$ cat config.mk
export PLATFORM = ihp-sg13g2
export DESIGN_NAME = rx_crc_frame_flat
export DESIGN_NICKNAME = d
export VERILOG_FILES = /design/src/rtl/rx_crc_frame_if.sv /design/src/rtl/rx_crc_frame.sv /design/src/flat_wrapper.sv
export SDC_FILE = /design/constraint.sdc
export NUM_CORES = 1
export LEC_CHECK = 0
export BUFFER_PORTS_ARGS = -buffer_cell sg13g2_buf_2
export CORE_UTILIZATION = 40
export DETAILED_ROUTE_END_ITERATION = 12
export PLACE_DENSITY_LB_ADDON = 0.08
export SLEW_MARGIN = 20
export SYNTH_ARGS = -nofsm -noshare
export SYNTH_HDL_FRONTEND = slang
export SYNTH_SLANG_ARGS = --single-unit
$ cat constraint.sdc
create_clock -name clk -period 1.4 [get_ports clk]
set_input_delay 0.07 -clock clk [delete_from_list [all_inputs] [get_ports clk]]
set_output_delay 0.07 -clock clk [all_outputs]
set_load 0.05 [all_outputs]
$ cat src/rtl/rx_crc_frame_if.sv
// Serial command-frame receiver bus: URXD in, decoded fields, strobes and verdicts out.
// master is the receiver side, slave is the line driver / frame consumer.
interface rx_crc_frame_if;
    logic        URXD;
    logic        en_rx;
    logic [7:0]  com;
    logic [7:0]  lbl;
    logic [15:0] adr;
    logic [7:0]  wr_dat;
    logic [15:0] wr_adr;
    logic        we;
    logic        frame_ok;
    logic        crc_err;
    logic        rx_err;
    logic [15:0] CRC;

    modport master (
        input  URXD,
        output en_rx, com, lbl, adr, wr_dat, wr_adr, we, frame_ok, crc_err, rx_err, CRC
    );

    modport slave (
        output URXD,
        input  en_rx, com, lbl, adr, wr_dat, wr_adr, we, frame_ok, crc_err, rx_err, CRC
    );
endinterface

$ cat src/rtl/rx_crc_frame.sv
// UART receiver and command-frame decoder with bit-serial CRC16 check.
// Emits write strobes per DATA byte and a one-cycle frame_ok / crc_err / rx_err verdict.
module rx_crc_frame #(
    parameter int unsigned NT       = 8,
    parameter logic [15:0] INIT_CRC = 16'hFFFF,
    parameter logic [15:0] XCRC16   = 16'h4002
) (
    input  logic                  clk,
    input  logic                  rst_n,
    rx_crc_frame_if.master        bus
);
    localparam int unsigned HALF = NT / 2;
    localparam int unsigned CBW  = $clog2(NT + 1);
    localparam int unsigned TMO  = 20 * NT;
    localparam int unsigned TW   = $clog2(TMO + 2);

    typedef enum logic [2:0] {
        S_IDLE, S_COM, S_LBL, S_ADR_H, S_ADR_L, S_DATA, S_CRC_L, S_CRC_H
    } state_t;

    state_t         state_q;
    logic           rxd_s1_q, rxd_s2_q, rxd_s3_q;
    logic           busy_q;
    logic [CBW-1:0] cb_tact_q;
    logic [3:0]     bit_idx_q;
    logic [7:0]     shift_q;
    logic [7:0]     adr_h_q;
    logic [7:0]     crc_lo_q;
    logic [7:0]     data_cnt_q;
    logic [TW-1:0]  tmo_q;

    logic           en_rx_q, we_q, frame_ok_q, crc_err_q, rx_err_q;
    logic [7:0]     com_q, lbl_q, wr_dat_q;
    logic [15:0]    adr_q, wr_adr_q, crc_q;

    logic           start_edge_c;
    logic           sample_c;
    logic           x0_c;
    logic [15:0]    crc_next_c;

    // Falling edge on the synchronised line while the bit engine is free.
    assign start_edge_c = !busy_q && !rxd_s2_q && rxd_s3_q;
    assign sample_c     = busy_q &&
                          (cb_tact_q == ((bit_idx_q == 4'd0) ? CBW'(HALF) : CBW'(NT)));
    assign x0_c         = crc_q[0] ^ rxd_s2_q;
    assign crc_next_c   = x0_c ? (((crc_q ^ XCRC16) >> 1) | 16'h8000) : (crc_q >> 1);

    always_ff @(posedge clk or negedge rst_n) begin
        if (!rst_n) begin
            state_q    <= S_IDLE;
            rxd_s1_q   <= 1'b1;
            rxd_s2_q   <= 1'b1;
            rxd_s3_q   <= 1'b1;
            busy_q     <= 1'b0;
            cb_tact_q  <= '0;
            bit_idx_q  <= '0;
            shift_q    <= '0;
            adr_h_q    <= '0;
            crc_lo_q   <= '0;
            data_cnt_q <= '0;
            tmo_q      <= '0;
            en_rx_q    <= 1'b0;
            we_q       <= 1'b0;
            frame_ok_q <= 1'b0;
            crc_err_q  <= 1'b0;
            rx_err_q   <= 1'b0;
            com_q      <= '0;
            lbl_q      <= '0;
            wr_dat_q   <= '0;
            adr_q      <= '0;
            wr_adr_q   <= '0;
            crc_q      <= INIT_CRC;
        end else begin
            rxd_s1_q   <= bus.URXD;
            rxd_s2_q   <= rxd_s1_q;
            rxd_s3_q   <= rxd_s2_q;
            we_q       <= 1'b0;
            frame_ok_q <= 1'b0;
            crc_err_q  <= 1'b0;
            rx_err_q   <= 1'b0;

            if (we_q) begin
                wr_adr_q <= wr_adr_q + 16'd1;
            end

            if (start_edge_c) begin
                busy_q    <= 1'b1;
                cb_tact_q <= CBW'(1);
                bit_idx_q <= '0;
                tmo_q     <= '0;
            end else if (busy_q) begin
                if (!sample_c) begin
                    cb_tact_q <= cb_tact_q + CBW'(1);
                end else begin
                    cb_tact_q <= CBW'(1);
                    bit_idx_q <= bit_idx_q + 4'd1;
                    if (bit_idx_q == 4'd0) begin
                        // Start bit re-check: high here means a glitch, drop silently.
                        if (rxd_s2_q) begin
                            busy_q <= 1'b0;
                        end else if (state_q == S_IDLE) begin
                            state_q <= S_COM;
                            en_rx_q <= 1'b1;
                            crc_q   <= INIT_CRC;
                        end
                    end else if (bit_idx_q != 4'd9) begin
                        shift_q <= {rxd_s2_q, shift_q[7:1]};
                        if (state_q != S_CRC_L && state_q != S_CRC_H) begin
                            crc_q <= crc_next_c;
                        end
                    end else begin
                        busy_q <= 1'b0;
                        tmo_q  <= '0;
                        if (!rxd_s2_q) begin
                            rx_err_q <= 1'b1;
                            en_rx_q  <= 1'b0;
                            state_q  <= S_IDLE;
                        end else begin
                            // Byte complete: route by frame position.
                            case (state_q)
                                S_COM: begin
                                    com_q   <= shift_q;
                                    state_q <= (shift_q[6:1] == 6'd0) ? S_LBL : S_CRC_L;
                                end
                                S_LBL: begin
                                    lbl_q   <= shift_q;
                                    state_q <= S_ADR_H;
                                end
                                S_ADR_H: begin
                                    adr_h_q <= shift_q;
                                    state_q <= S_ADR_L;
                                end
                                S_ADR_L: begin
                                    adr_q      <= {adr_h_q, shift_q};
                                    wr_adr_q   <= {adr_h_q, shift_q};
                                    data_cnt_q <= lbl_q;
                                    state_q    <= (!com_q[7] && lbl_q != 8'd0) ? S_DATA : S_CRC_L;
                                end
                                S_DATA: begin
                                    wr_dat_q   <= shift_q;
                                    we_q       <= 1'b1;
                                    data_cnt_q <= data_cnt_q - 8'd1;
                                    if (data_cnt_q == 8'd1) begin
                                        state_q <= S_CRC_L;
                                    end
                                end
                                S_CRC_L: begin
                                    crc_lo_q <= shift_q;
                                    state_q  <= S_CRC_H;
                                end
                                S_CRC_H: begin
                                    frame_ok_q <= ({shift_q, crc_lo_q} == crc_q);
                                    crc_err_q  <= ({shift_q, crc_lo_q} != crc_q);
                                    en_rx_q    <= 1'b0;
                                    state_q    <= S_IDLE;
                                end
                                default: begin
                                    state_q <= S_IDLE;
                                end
                            endcase
                        end
                    end
                end
            end else if (state_q != S_IDLE) begin
                // Inter-byte gap watchdog inside a frame.
                if (tmo_q == TW'(TMO)) begin
                    rx_err_q <= 1'b1;
                    en_rx_q  <= 1'b0;
                    state_q  <= S_IDLE;
                end else begin
                    tmo_q <= tmo_q + TW'(1);
                end
            end
        end
    end

    assign bus.en_rx    = en_rx_q;
    assign bus.com      = com_q;
    assign bus.lbl      = lbl_q;
    assign bus.adr      = adr_q;
    assign bus.wr_dat   = wr_dat_q;
    assign bus.wr_adr   = wr_adr_q;
    assign bus.we       = we_q;
    assign bus.frame_ok = frame_ok_q;
    assign bus.crc_err  = crc_err_q;
    assign bus.rx_err   = rx_err_q;
    assign bus.CRC      = crc_q;
endmodule

$ cat src/flat_wrapper.sv
// flat-port wrapper written by rule: the top's interface ports become plain ports
module rx_crc_frame_flat 
#(
    parameter int unsigned NT       = 8,
    parameter logic [15:0] INIT_CRC = 16'hFFFF,
    parameter logic [15:0] XCRC16   = 16'h4002
)
  (clk, rst_n, bus_URXD, bus_en_rx, bus_com, bus_lbl, bus_adr, bus_wr_dat, bus_wr_adr, bus_we, bus_frame_ok, bus_crc_err, bus_rx_err, bus_CRC);
  rx_crc_frame_if bus_i ();
  input  logic clk;
  input  logic rst_n;
  input wire logic [$bits(bus_i.URXD)-1:0] bus_URXD;
  output wire logic [$bits(bus_i.en_rx)-1:0] bus_en_rx;
  output wire logic [$bits(bus_i.com)-1:0] bus_com;
  output wire logic [$bits(bus_i.lbl)-1:0] bus_lbl;
  output wire logic [$bits(bus_i.adr)-1:0] bus_adr;
  output wire logic [$bits(bus_i.wr_dat)-1:0] bus_wr_dat;
  output wire logic [$bits(bus_i.wr_adr)-1:0] bus_wr_adr;
  output wire logic [$bits(bus_i.we)-1:0] bus_we;
  output wire logic [$bits(bus_i.frame_ok)-1:0] bus_frame_ok;
  output wire logic [$bits(bus_i.crc_err)-1:0] bus_crc_err;
  output wire logic [$bits(bus_i.rx_err)-1:0] bus_rx_err;
  output wire logic [$bits(bus_i.CRC)-1:0] bus_CRC;
  assign bus_i.URXD = bus_URXD;
  assign bus_en_rx = bus_i.en_rx;
  assign bus_com = bus_i.com;
  assign bus_lbl = bus_i.lbl;
  assign bus_adr = bus_i.adr;
  assign bus_wr_dat = bus_i.wr_dat;
  assign bus_wr_adr = bus_i.wr_adr;
  assign bus_we = bus_i.we;
  assign bus_frame_ok = bus_i.frame_ok;
  assign bus_crc_err = bus_i.crc_err;
  assign bus_rx_err = bus_i.rx_err;
  assign bus_CRC = bus_i.CRC;
  rx_crc_frame #(.NT(NT), .INIT_CRC(INIT_CRC), .XCRC16(XCRC16)) u_core (.clk(clk), .rst_n(rst_n), .bus(bus_i));
endmodule
Yosys cells after proc, flatten, opt, wreduce, memory -nomap -nowiden --
Cells that the tools add are included. Widths: inputs -> output; s select.
Storage, ports and cells: RAM bits 0, memories kept 0, ROM bits 0, output and inout port bits 77, latch bits 0, register bits after elaboration 132, logic and storage cells 180, input bits 3
Operators by class: div/mod/pow operators 0, multiply operators 0, reduce and logical (&&, ||, !) cells 34, multiplexer cells 86, bitwise operators 5, shift-type cells 0, eq/ne operators 27, order comparisons 0, add/sub/neg operators 5
Operators with widths (number):
- $mux 16 | 14
- $mux 8 | 7
- $reduce_and 7->1 | 8
- $mux 1 | 44
- $mux 3 | 11
- $mux 4 | 7
- $ne 3x3->1 const B | 9
- $pmux 3 s6 | 1
- $add 16x1->16 const B | 1
- $eq 16x16->1 | 1
- $ne 16x16->1 | 1
- $pmux 8 s2 | 1
- $reduce_and 8->1 | 2
- $reduce_bool 2->1 | 7
- $eq 3x3->1 const B | 4
- $reduce_and 5->1 | 2
- $add 4x1->4 const B | 2
- $add 8x1->8 const B | 1
- $eq 8x1->1 const B | 1
- $eq 8x8->1 const B | 1
- $ne 4x4->1 const B | 2
- $reduce_bool 8->1 | 1
- $sub 8x1->8 const B | 1
- $eq 3x2->1 const B | 2
- other kinds (15) | 26

Longest topological paths before layout --
Gate-level depths: netlist (run 1).
word-level depth 9, depth in mapped cells 10, gate-level depth less buffers 6

Least setup slack after synthesis (run 1) --
Ideal clock, no wire load.
path type register to register, start point register u_core.bit_idx_q[1], end point register u_core.com_q[7] (netlist: u_core.bus.com[7]), period minus slack after synthesis 1.469 ns, library setup time 0.124 ns, buffers on the path 3, required time 1.276 ns, setup slack -0.069 ns, stages on the path, launching flop included 10, arrival time 1.345 ns, cells stage by stage dfrbpq_1 buf_8 nor4_2 mux2_2 and2_2 buf_8 nand2_2 nor4_2 buf_4 mux2_1
Between the ends: word-level cells in the longest chain between the ends 5, elaborated cells between the ends (all ways) 8, those cells by class 2 x eq/ne; 1 x mux; 2 x bitwise; 3 x reduce/logical
RTL lines:
- from (decl) | line rx_crc_frame.sv:25 | logic [3:0] bit_idx_q;
- from (signal assigned) | line rx_crc_frame.sv:96 | bit_idx_q <= bit_idx_q + 4'd1;
- $logic_not 4->1 | line rx_crc_frame.sv:44, rx_crc_frame.sv:97
- $mux 4 | line rx_crc_frame.sv:44 | (cb_tact_q == ((bit_idx_q == 4'd0) ? CBW'(HALF) : CBW'(NT)));
- $eq 4x4->1 | line rx_crc_frame.sv:44
- $logic_and 1x1->1 | line rx_crc_frame.sv:43 | assign sample_c = busy_q &&
- $reduce_and 7->1 (no line) (*)
- to (signal assigned) | line rx_crc_frame.sv:122 | com_q <= shift_q;
- to (decl) | line rx_crc_frame.sv:33 | logic [7:0] com_q, lbl_q, wr_dat_q;
Mark *: on every way between the ends. The rest lies on a longest branch, timed or not. A chain may end at the register's enable or synchronous reset.

Final worst setup path (run 1) --
start point register u_core.bit_idx_q[3], end point register u_core.crc_lo_q[4]
Between the ends: word-level cells in the longest chain between the ends 5, elaborated cells between the ends (all ways) 8, those cells by class 2 x eq/ne; 1 x mux; 2 x bitwise; 3 x reduce/logical
RTL lines:
- $logic_not 4->1 | line rx_crc_frame.sv:44, rx_crc_frame.sv:97
- $mux 4 | line rx_crc_frame.sv:44
- $eq 4x4->1 | line rx_crc_frame.sv:44
- $logic_and 1x1->1 | line rx_crc_frame.sv:43
- $reduce_and 7->1 (no line) (*)
- to (signal assigned) | line rx_crc_frame.sv:148 | crc_lo_q <= shift_q;
- to (decl) | line rx_crc_frame.sv:28 | logic [7:0] crc_lo_q;
Marked as above.

==> results.md, run 1 <==
- Outcome: finished with violations
- Failing checks: fanout limit
- Vias after detailed routing: 4821
- Worst-case clock buffer depth: 3
- Crit path capture type: register
- Clock Latency Late Sink: 0.37 ns
- I/O pin count: 80
- CP startpoint: u_core.bit_idx_q[3]
- Root buf cell: buf_8
- # Taps: 0
- GRT Total Usage: 7.23%
- R2R Setup Slk: 0.009 ns
- Fin area: around 0.015 mm2
- Most common flop cell mapped by yosys: dfrbpq_1
- WL Metal3: around 10 mm
- Least-Margin Pin Slew: about 0.35 ns
- Num CTS Buffers: slightly below 50
- Yosys warns: 1
- Crit Path Category: register to register
- Share of layout cells above drive strength 1: roughly 25%
- Syn Inst Count: 595
- RSZ-0062 raised after global routing: true
- Number of I/O port buffers: 79
- Final Setup Violations: 0
- Number of clock sinks: 132
- Post-Route WL: about 22 mm
- Setup crit start kind: register
- Core footprint: 0.0280 mm2
- Placed Instance Area: 0.0126 mm2
- Vias in the first global route: 5085
- Final #Nets: 805
- Synth top area cells: dfrbpq_1, mux2_1, o21ai_1
- Top-area cell type share of the netlist area: around 57%
- Worst R2R Start: u_core.bit_idx_q[3]
- Antenna violations before repair: 0
- Critical Path Sink: u_core.crc_lo_q[4]
- Clk slew on worst S/H paths: 0.02 ns
- WL per Instance: 27.9 um
- Largest net degree at the start of global routing: 17
- Row count: 44
- DR pass1 iterations: 4
- Clock skew: 0.00786 ns
- Leading area contributor after synthesis: dfrbpq_1
- Final ANT Viol Nets: 0
- WL Metal4: 276 um
- Most frequently used cell type in the post-synthesis netlist: dfrbpq_1
- CTS tree: built
- Iteration-0 DRC count of the detailed router: 190
- Critical path arrival: 1.64 ns
- Via density: 6.00
- Die extent in y: between 200 and 250 um
- Pwr Total: approximately 12 mW
- H-tree depth: 5
- Ant. Diodes: 0
- Syn Nets: 598
- FF-to-FF path depth: 8
- Maxcap violations: 0
- Dpl hpwl: 16.6 mm
- Pins over their fanout limit: 1
- Die width: just over 200 um
- GR Overflow Total: 0
- Number of remaining DRC errors: 0
- Max Transition Viols Final: 0
- Synth cell count leaders: dfrbpq_1, o21ai_1, nand2_1
- Final worst path period share: 99.3%
- Seq cells post-synth: between 100 and 150
- Final RePlAce weighted congestion: between 0.4 and 0.5
- Minimum clock period: 1.39 ns
- Max VDD drop: 7.36 mV
- Pleak: 949 nW
- Worst path required time: 1.65 ns
- Syn Area/Cell: 19.2 um2
- Highest routed layer: Metal4
- DIE AREA: 0.0417 mm2
- Final hold vios: 0
- Rel. slew slack: 86.0%
- Pwr Density: 813 mW/mm2
- Hold Path Class: input port to register
- First-pass GRT wire length: 34.7 mm
- F_max: 719 MHz
- Seq/Total Area, Yosys: between 50% and 60%
- Fin cells: ~800
- Post-synth cell types: 40
- Layout area overhead: 28.5%
- Cell area after synthesis: 0.0114 mm2
- Crit Path Max Fanout: 8
- RR Endpoint: u_core.crc_lo_q[4]
- Starting density of the core: 40.8%
- Metal2 wire length: 12.1 mm
- Post-Place Cells: around 730
[state kept, by name, indices dropped and copies added (netlist names)]
| signal | count |
|---|---|
| u_core.bus.wr_dat | 8 |
| u_core.cb_tact_q | 4 |
| u_core.state_q | 3 |
| u_core.shift_q | 8 |
| u_core.bus.com | 8 |
| u_core.data_cnt_q | 8 |
| u_core.crc_lo_q | 8 |
| u_core.tmo_q | 8 |
| u_core.bus.CRC | 16 |
| u_core.bit_idx_q | 4 |
| u_core.bus.adr | 16 |
| u_core.bus.frame_ok | 1 |
| u_core.busy_q | 1 |
| u_core.bus.crc_err | 1 |
| u_core.rxd_s1_q | 1 |
| u_core.bus.we | 1 |
| u_core.bus.en_rx | 1 |
| u_core.adr_h_q | 8 |
| u_core.bus.rx_err | 1 |
| u_core.bus.lbl | 8 |
| u_core.bus.wr_adr | 16 |
| u_core.rxd_s3_q | 1 |
| u_core.rxd_s2_q | 1 |
[cells in the final DEF (no fill, tap or decap), drive strengths merged, types with 2 or more instances in the layout]
cell and count:
nand3b 5, inv 49, nor2b 5, buf 248
a22oi 8, and2 5, or2 5, or4 5
a221oi 3, nor4 10, nand4 16, dfrbpq 132
nor2 25, dlygate4sd3 2, nand2b 10, mux2 54
xnor2 11, nand3 14, nand2 55, a21oi 15
nor3 14, o21ai 79, xor2 30
[area by class of cell]
class / count / area (um2)
fillers: 1527 / 13300
flip-flops and latches: 132 / 6470
multi-input cells: 373 / 4270
repair buffers: 201 / 2190
clock buffers: 49 / 1500
inverters: 45 / 247
clock inverters: 4 / 21.8
[through the flow]
stage / utilization (%) / setup TNS (ns) / hold slack, ns / worst slack, ns
after floorplan: - / -1.62 / 0.121 / -0.0560
after global placement: 45.0 / -0.276 / 0.183 / -0.0287
after detailed placement: 45.0 / -2.37 / 0.184 / -0.204
after CTS: 50.8 / 0 / 0.153 / 0.00265
after global routing: 52.5 / -1.29 / 0.157 / -0.0652
final: 52.5 / 0 / 0.172 / 0.00928
[logic make-up (layout without fill, tap and decap cells)]
kind of cell	after synthesis	after routing	synth area share, %
simple gates	172	172	13.8
xor+xnor	41	41	5.20
buf+inv	90	299	7.07
compound gates	106	106	8.80
mux	54	54	8.58
flops	132	132	56.5
[metal layers]
| layer | vias up | GRT usage [%] |
|---|---|---|
| Metal1 | 2547 | - |
| Metal2 | 2216 | 17.9 |
| Metal3 | 58 | 11.7 |
| Metal4 | 0 | 0 |
| Metal5 | - | 0 |
[how the worst min path moves through the flow]
stage	startpoint	endpoint	slack (ns)	cells past startpoint
detailed placement	bus_URXD	u_core.rxd_s1_q	0.18	2
finish	bus_URXD	u_core.rxd_s1_q	0.17	3
global route	bus_URXD	u_core.rxd_s1_q	0.16	3
global placement	bus_URXD	u_core.rxd_s1_q	0.18	2
CTS	bus_URXD	u_core.rxd_s1_q	0.15	3
floorplan	bus_URXD	u_core.rxd_s1_q	0.12	1
[power by group]
group          internal (mW)  switching, mW  total (mW)
Combinational          0.609          0.922        1.53
Clock                   3.39           1.38        4.77
Sequential              5.50          0.140        5.64
Total                   9.50           2.44        11.9
[critical path, cell delays in order (launching register included)]
cell and delay [ns]:
dfrbpq_2 0.18, nor4_2 0.16, mux2_2 0.16, and2_2 0.13
buf_8 0.08, nand2_2 0.09, or4_1 0.23, buf_8 0.10
mux2_1 0.13
[timing repair]
item	in CTS	in global routing
setup endpoints to repair	33	91
hold endpoints to repair	2	0
gates resized for setup	8	40
pin swaps	2	13
setup buffers	1	15
hold buffers	2	0
(Power assumes the default switching activity.)
==> inputs of run 2 (changes only) <==
ABC_AREA = 1   (was not set)
==> run 2 against run 1 <==
The run still ends with fanout limit unresolved. Maximum frequency grew 6.4%. Sequential share of layout area rose by 0.65 points. Final cell count is 19% higher. Critical path depth grew 3. Clock power about the same. Die area increased by 2.4%. Highest routed layer is now Metal5. Sequential power up 2%. Setup slack better by 0.084 ns. Non-clock buffer count fell by 18.
==> results.md, run 2 <==
- Worst-case clock buffer depth: 3 (unchanged)
- Synth cell count leaders: nand2_1, dfrbpq_1, o21ai_1 (was dfrbpq_1, o21ai_1, nand2_1)
- Outcome: finished with violations (unchanged)
- # Taps: 0 (unchanged)
- Ant. Diodes: 0 (unchanged)
- Final core utilization: 49.9% (was 52.5%)
- Core footprint: 0.0291 mm2 (was 0.0280 mm2)
- Max VDD drop: 13.6 mV (was 7.36 mV)
- Top-area cell type share of the netlist area: 54.9% (was 56.5%)
- CTS tree: built (unchanged)
- Most frequently used cell type in the post-synthesis netlist: nand2_1 (was dfrbpq_1)
- Crit path capture type: register (unchanged)
- Yosys warns: 1 (unchanged)
- DR pass1 iterations: 4 (unchanged)
- Worst hold slack: 0.0642 ns (was 0.172 ns)
- Final worst path period share: 93.3% (was 99.3%)
- Iteration-0 DRC count of the detailed router: 211 (was 190)
- Synth top area cells: dfrbpq_1, nand2_1, o21ai_1 (was dfrbpq_1, mux2_1, o21ai_1)
- RSZ-0062 raised after global routing: true (unchanged)
- Placed Instance Area: 0.0127 mm2 (was 0.0126 mm2)
- GR Overflow Total: 0 (unchanged)
- Seq cells post-synth: 132 (unchanged)
- Clk slew on worst S/H paths: 0.03 ns (was 0.02 ns)
- Clock Latency Late Sink: 0.38 ns (was 0.37 ns)
- Critical path arrival: 1.55 ns (was 1.64 ns)
- Dpl hpwl: 18.6 mm (was 16.6 mm)
- Root buf cell: buf_8 (unchanged)
- Post-Route WL: 24.2 mm (was 22.4 mm)
- GRT Total Usage: 7.71% (was 7.23%)
- Pwr Density: 842 mW/mm2 (was 813 mW/mm2)
- Pleak: 990 nW (was 949 nW)
- Failing checks: fanout limit (unchanged)
- Final ANT Viol Nets: 0 (unchanged)
- Most common flop cell mapped by yosys: dfrbpq_1 (unchanged)
- WL per Instance: 25.4 um (was 27.9 um)
- # fillers: 1724 (was 1527)
- Max Transition Viols Final: 0 (unchanged)
- DIE AREA: 0.0427 mm2 (was 0.0417 mm2)
- Fin area: 0.0145 mm2 (was 0.0147 mm2)
- Setup crit start kind: register (unchanged)
- Pins over their fanout limit: 1 (unchanged)
- Worst path required time: 1.64 ns (was 1.65 ns)
- Rel. slew slack: 87.4% (was 86.0%)
- Final Setup Violations: 0 (unchanged)
- First-pass GRT wire length: 37.7 mm (was 34.7 mm)
- Maxcap violations: 0 (unchanged)
- Least-Margin Pin Slew: 0.317 ns (was 0.351 ns)
- I/O pin count: 80 (unchanged)
- Crit Path Max Fanout: 8 (unchanged)
- Syn Nets: 753 (was 598)
- Final #Nets: 954 (was 805)
- Layout area overhead: 23.2% (was 28.5%)
- Num CTS Buffers: 49 (unchanged)
- Multi-input logic area: 0.00436 mm2 (was 0.00427 mm2)
- Die extent in y: 207 um (was 204 um)
- Final RePlAce weighted congestion: 0.498 (was 0.479)
- Final hold vios: 0 (unchanged)
- H-tree depth: 5 (unchanged)
- Leading area contributor after synthesis: dfrbpq_1 (unchanged)
- Seq/Total Area, Yosys: 54.9% (was 56.5%)
- FF-to-FF path depth: 11 (was 8)
- Hold Path Class: input port to asynchronous set/reset pin (was input port to register)
- Die width: 207 um (was 204 um)
- Post-synth cell types: 30 (was 40)
- Crit Path Category: register to register (unchanged)
- Largest net degree at the start of global routing: 17 (unchanged)
- Syn Inst Count: 750 (was 595)
- F_max: 765 MHz (was 719 MHz)
- Minimum clock period: 1.31 ns (was 1.39 ns)
- Cell area after synthesis: 0.0118 mm2 (was 0.0114 mm2)
- Clock skew: 0.0191 ns (was 0.00786 ns)
- Row count: 45 (was 44)
- Commonest non-fill, non-tap cells in the layout: nand2_1, dfrbpq_1, o21ai_1 (was dfrbpq_1, buf_2, buf_1)
- Share of layout cells above drive strength 1: 19.7% (was 25.5%)
- Number of clock sinks: 132 (unchanged)
- Vias after detailed routing: 5499 (was 4821)
- Register Area: 0.00647 mm2 (about the same)
- Number of remaining DRC errors: 0 (unchanged)
- Commonest non-fill, non-tap cell in the layout: nand2_1 (was dfrbpq_1)
- Antenna violations before repair: 0 (unchanged)
- Vias in the first global route: 5818 (was 5085)
- Starting density of the core: 40.5% (was 40.8%)
- Syn Area/Cell: 15.7 um2 (was 19.2 um2)
- Number of I/O port buffers: 79 (unchanged)
- Via density: 5.77 (was 6.00)
## run 2: cell types whose count changed after synthesis, sizes merged, moves of 7 or more
cell	delta
nand2	+133
mux2	-54
inv	+47
nand3	+30
nor2	+30
xor2	-22
o21ai	+20
xnor2	+13
buf	-12
a21oi	+7
nor4	-7
## run 2: timing repair
action	in CTS	in global routing
setup endpoints to repair	19	89
pin swaps	1	9
setup buffers	3	12
hold buffers	1	0
gates resized for setup	1	26
hold endpoints to repair	1	0
cloned	0	0
## run 2: worst max-delay path, cell delays in order, from the launching register on
cell and delay, ns:
dfrbpq_2 0.20, nor2_2 0.07, nand2_2 0.10, buf_1 0.10
a21oi_2 0.08, nand3_1 0.13, nor2_2 0.15, buf_1 0.10
o21ai_1 0.05, buf_4 0.11, nand2_1 0.05, nand2_2 0.05
## run 2: worst paths after layout
path	startpoint	endpoint	slack, ns
worst max-delay path	u_core.bit_idx_q[1]	u_core.data_cnt_q[3]	0.09
worst min-delay path	rst_n	u_core.bus.CRC[13]	0.06
worst max register to register	u_core.bit_idx_q[1]	u_core.data_cnt_q[3]	0.09
worst min register to register	u_core.rxd_s1_q	u_core.rxd_s2_q	0.19
max in group asynchronous	rst_n	u_core.bus.lbl[7]	0.89
min in group clk	bus_URXD	u_core.rxd_s1_q	0.17
## run 2: report_power, final
group / internal (mW) / total (mW) / switching, mW
sequential: 5.57 / 5.78 / 0.208
combinational: 0.570 / 1.65 / 1.08
clock: 3.39 / 4.78 / 1.39
total: 9.53 / 12.2 / 2.68
## run 2: kinds of logic after synthesis
| group | count (synthesis) | share of synthesized area [%] |
|---|---|---|
| flops | 132 | 54.9 |
| compound gates | 126 | 9.85 |
| simple gates | 335 | 23.0 |
| buf+inv | 125 | 8.25 |
| xor+xnor | 32 | 3.95 |
## run 2: area by class of cell
| class | count | area share [%] |
|---|---|---|
| sequential | 132 | 44.7 |
| multi-input combinational | 493 | 30.1 |
| timing repair buffer | 183 | 11.2 |
| clock buffer | 49 | 10.4 |
| inverter | 92 | 3.53 |
| clock inverter | 4 | 0.150 |
## run 2: stage by stage
stage	TNS [ns]	setup slack (ns)	total power, mW	std cells
after floorplan	0	0.169	6.90	750
after global placement	-0.243	-0.0372	7.36	884
after detailed placement	-0.420	-0.0407	7.39	884
after CTS	0	0.0458	12.2	941
after global routing	-0.0619	-0.0176	12.7	953
final	0	0.0935	12.2	953
## run 2: layer usage
metal / share of wire, % / track usage (%) / vias up / routed length, um
Metal2: 51 / 17.9 / 2525 / 12400
Metal1: - / - / 2915 / -
Metal3: 48 / 13.3 / 55 / 11500
Metal4: 1.2 / 0 / 4 / 281
Metal5: 0.19 / 0 / - / 47
==> inputs of run 3 (changes only) <==
==> constraint.sdc (replaced) <==
create_clock -name clk -period 1.4 [get_ports clk]
set_input_delay 0.21 -clock clk [delete_from_list [all_inputs] [get_ports clk]]
set_output_delay 0.21 -clock clk [all_outputs]
set_load 0.05 [all_outputs]
==> run 3 against run 2 <==
The run still ends with fanout limit unresolved. Clock-buffer cell count did not move. Worst hold slack improved by 0.097 ns. Largest cell class unchanged. Highest routed layer is now Metal4. First-iteration DRC count shrank 15%. Global-route usage fell by 0.17 points.
==> results.md, run 3 (same netlist as run 2, synthesis figures left out) <==
- # Taps: 0 (unchanged)
- WL per Instance: 25.1 um (was 25.4 um)
- Setup crit start kind: register (unchanged)
- Setup slack after layout: 0.0706 ns (was 0.0935 ns)
- Clock skew: 0.00564 ns (was 0.0191 ns)
- Crit Path Max Fanout: 8 (unchanged)
- Sequential share of power: 47.5% (was 47.3%)
- Final Setup Violations: 0 (unchanged)
- Minimum clock period: 1.33 ns (was 1.31 ns)
- Metal2 GRT Util: 16.9% (was 17.9%)
- Hold Path Class: input port to asynchronous set/reset pin (unchanged)
- Root buf cell: buf_8 (unchanged)
- Clock Latency Late Sink: 0.37 ns (was 0.38 ns)
- Clk slew on worst S/H paths: 0.03 ns (about the same)
- Net Sw Power: 2.65 mW (was 2.68 mW)
- Clock share of power: 39.3% (was 39.1%)
- # fillers: 1725 (was 1724)
- CP cell instances: nor2_2 > nand2_2 > nand2_1 > nand2b_2 > nor3_2 > nand2_2 > nor2_2 > buf_8 > buf_2 > nand2_1 > o21ai_1 (was nor2_2 > nand2_2 > buf_1 > a21oi_2 > nand3_1 > nor2_2 > buf_1 > o21ai_1 > buf_4 > nand2_1 > nand2_2)
- Metal2 wire length: 11.9 mm (was 12.4 mm)
- Ant. Diodes: 0 (unchanged)
- Least-Margin Pin Slew: 0.299 ns (was 0.317 ns)
- Antenna violations before repair: 0 (unchanged)
- Worst R2R Start: u_core.bit_idx_q[2] (was u_core.bit_idx_q[1])
- WL Metal4: 202 um (was 281 um)
- Core footprint: 0.0291 mm2 (unchanged)
- Vias in the first global route: 5691 (was 5818)
- Vias after detailed routing: 5413 (was 5499)
- Max VDD drop: 23.6 mV (was 13.6 mV)
- Failing checks: fanout limit (unchanged)
- Outcome: finished with violations (unchanged)
- CP startpoint: u_core.bit_idx_q[2] (was u_core.bit_idx_q[1])
- Via density: 5.75 (was 5.77)
- Post-Route WL: 23.7 mm (was 24.2 mm)
- Number of I/O port buffers: 79 (unchanged)
- Rel. slew slack: 88.1% (was 87.4%)
- Number of remaining DRC errors: 0 (unchanged)
- DIE AREA: 0.0427 mm2 (unchanged)
- GR Overflow Total: 0 (unchanged)
- RSZ-0062 raised after global routing: true (unchanged)
- F_max: 752 MHz (was 765 MHz)
- Layout area overhead: 22.6% (was 23.2%)
- Final #Nets: 943 (was 954)
- Crit Path Category: register to register (unchanged)
- Critical path arrival: 1.57 ns (was 1.55 ns)
- Worst path required time: 1.64 ns (about the same)
- Metal4 Usage GRT: 0% (unchanged)
- Final worst path period share: 95.0% (was 93.3%)
- Max Transition Viols Final: 0 (unchanged)
- Iteration-0 DRC count of the detailed router: 179 (was 211)
- Pins over their fanout limit: 1 (unchanged)
- First-pass GRT wire length: 36.9 mm (was 37.7 mm)
- GRT Total Usage: 7.53% (was 7.71%)
- Num CTS Buffers: 49 (unchanged)
- Maxcap violations: 0 (unchanged)
- Critical Path Max Stage Delay: 0.21 ns (was 0.20 ns)
- Pleak: 998 nW (was 990 nW)
- Post-place setup slack: 0.0287 ns (was -0.0407 ns)
- WL Metal3: 11.6 mm (was 11.5 mm)
- Final RePlAce weighted congestion: 0.500 (was 0.498)
- Number of clock sinks: 132 (unchanged)
- Die extent in y: 207 um (unchanged)
- Internal power: 9.50 mW (was 9.53 mW)
- GRT Metal3 Usage: 13.5% (was 13.3%)
- Pwr Density: 842 mW/mm2 (about the same)
- DR pass1 iterations: 4 (unchanged)
- CP Buf/Inv Count: 2 (was 3)
- Share of layout cells above drive strength 1: 19.6% (was 19.7%)
- I/O pin count: 80 (unchanged)
- Final core utilization: 49.6% (was 49.9%)
- Gate power share: 13.2% (was 13.5%)
- H-tree depth: 5 (unchanged)
- Starting density of the core: 40.5% (unchanged)
- Crit path max-delay family: simple AND/OR/NAND/NOR gates (unchanged)
- Worst-case clock buffer depth: 3 (unchanged)
- Crit path max-delay cell type: dfrbpq_1 (was dfrbpq_2)
- Final hold vios: 0 (unchanged)
- Commonest non-fill, non-tap cells in the layout: nand2_1, dfrbpq_1, o21ai_1 (unchanged)
- Commonest non-fill, non-tap cell in the layout: nand2_1 (unchanged)
- Row count: 45 (unchanged)
- Dpl hpwl: 17.9 mm (was 18.6 mm)
- Top Usage Layer GRT: Metal2 (unchanged)
- CTS tree: built (unchanged)
- Final ANT Viol Nets: 0 (unchanged)
- Crit path capture type: register (unchanged)
- Die width: 207 um (unchanged)
- Largest net degree at the start of global routing: 17 (unchanged)
- Switching share of power: 21.8% (was 21.9%)
[run 3: per-stage QoR]
step	power, mW	TNS, ns	instance area, um2	std cells	hold slack (ns)
5_1_grt	12.6	-0.0194	14400	942	0.158
6_report	12.2	0	14400	942	0.161
4_1_cts	12.2	0	14300	930	0.161
2_1_floorplan	6.90	0	11800	750	0.184
3_3_place_gp	7.35	-0.00482	12700	876	0.186
3_5_place_dp	7.38	0	12700	876	0.186
[run 3: final timing paths]
path,endpoint,slack [ns],cells after the start
max,u_core.bus.adr[13],0.07,11
min,u_core.bus.adr[13],0.16,1
max reg2reg,u_core.bus.adr[13],0.07,11
min reg2reg,u_core.rxd_s2_q,0.19,0
max in group asynchronous,u_core.tmo_q[4],0.78,3
min in group clk,u_core.rxd_s2_q,0.19,0
[run 3: power by group through the flow]
stage | registers, mW | logic [mW] | clock network, mW
finish | 5.77 | 1.60 | 4.77
global route | 5.81 | 1.79 | 5.01
CTS | 5.78 | 1.57 | 4.82
detailed placement | 5.82 | 1.56 | 0
global placement | 5.81 | 1.54 | 0
floorplan | 5.74 | 1.16 | 0
[run 3: layout make-up]
class                      instances  area [um2]  area share (%)
inverter                          92         510            3.53
clock buffer                      49        1500            10.4
timing repair buffer             172        1570            10.9
multi-input combinational        493        4350            30.2
sequential                       132        6470            44.8
clock inverter                     4        21.8           0.151
[run 3: worst reg2reg max path: stages (launching register included)]
cell	delay, ns
dfrbpq_1	0.21
nor2_2	0.08
nand2_2	0.12
nand2_1	0.07
nand2b_2	0.07
nor3_2	0.09
nand2_2	0.09
nor2_2	0.08
buf_8	0.10
buf_2	0.12
nand2_1	0.11
o21ai_1	0.06
[run 3: metal layers]
metal   vias to the layer above  share of wire [%]
Metal4                        0               0.85
Metal1                     2897                  -
Metal3                       36                 49
Metal2                     2480                 50
Metal5                        -                  0
[run 3: timing repair]
action	in CTS	in global routing
gates resized for setup	0	14
setup buffers	0	12
hold endpoints to repair	1	0
hold buffers	1	0
endpoints found under the setup margin	0	66
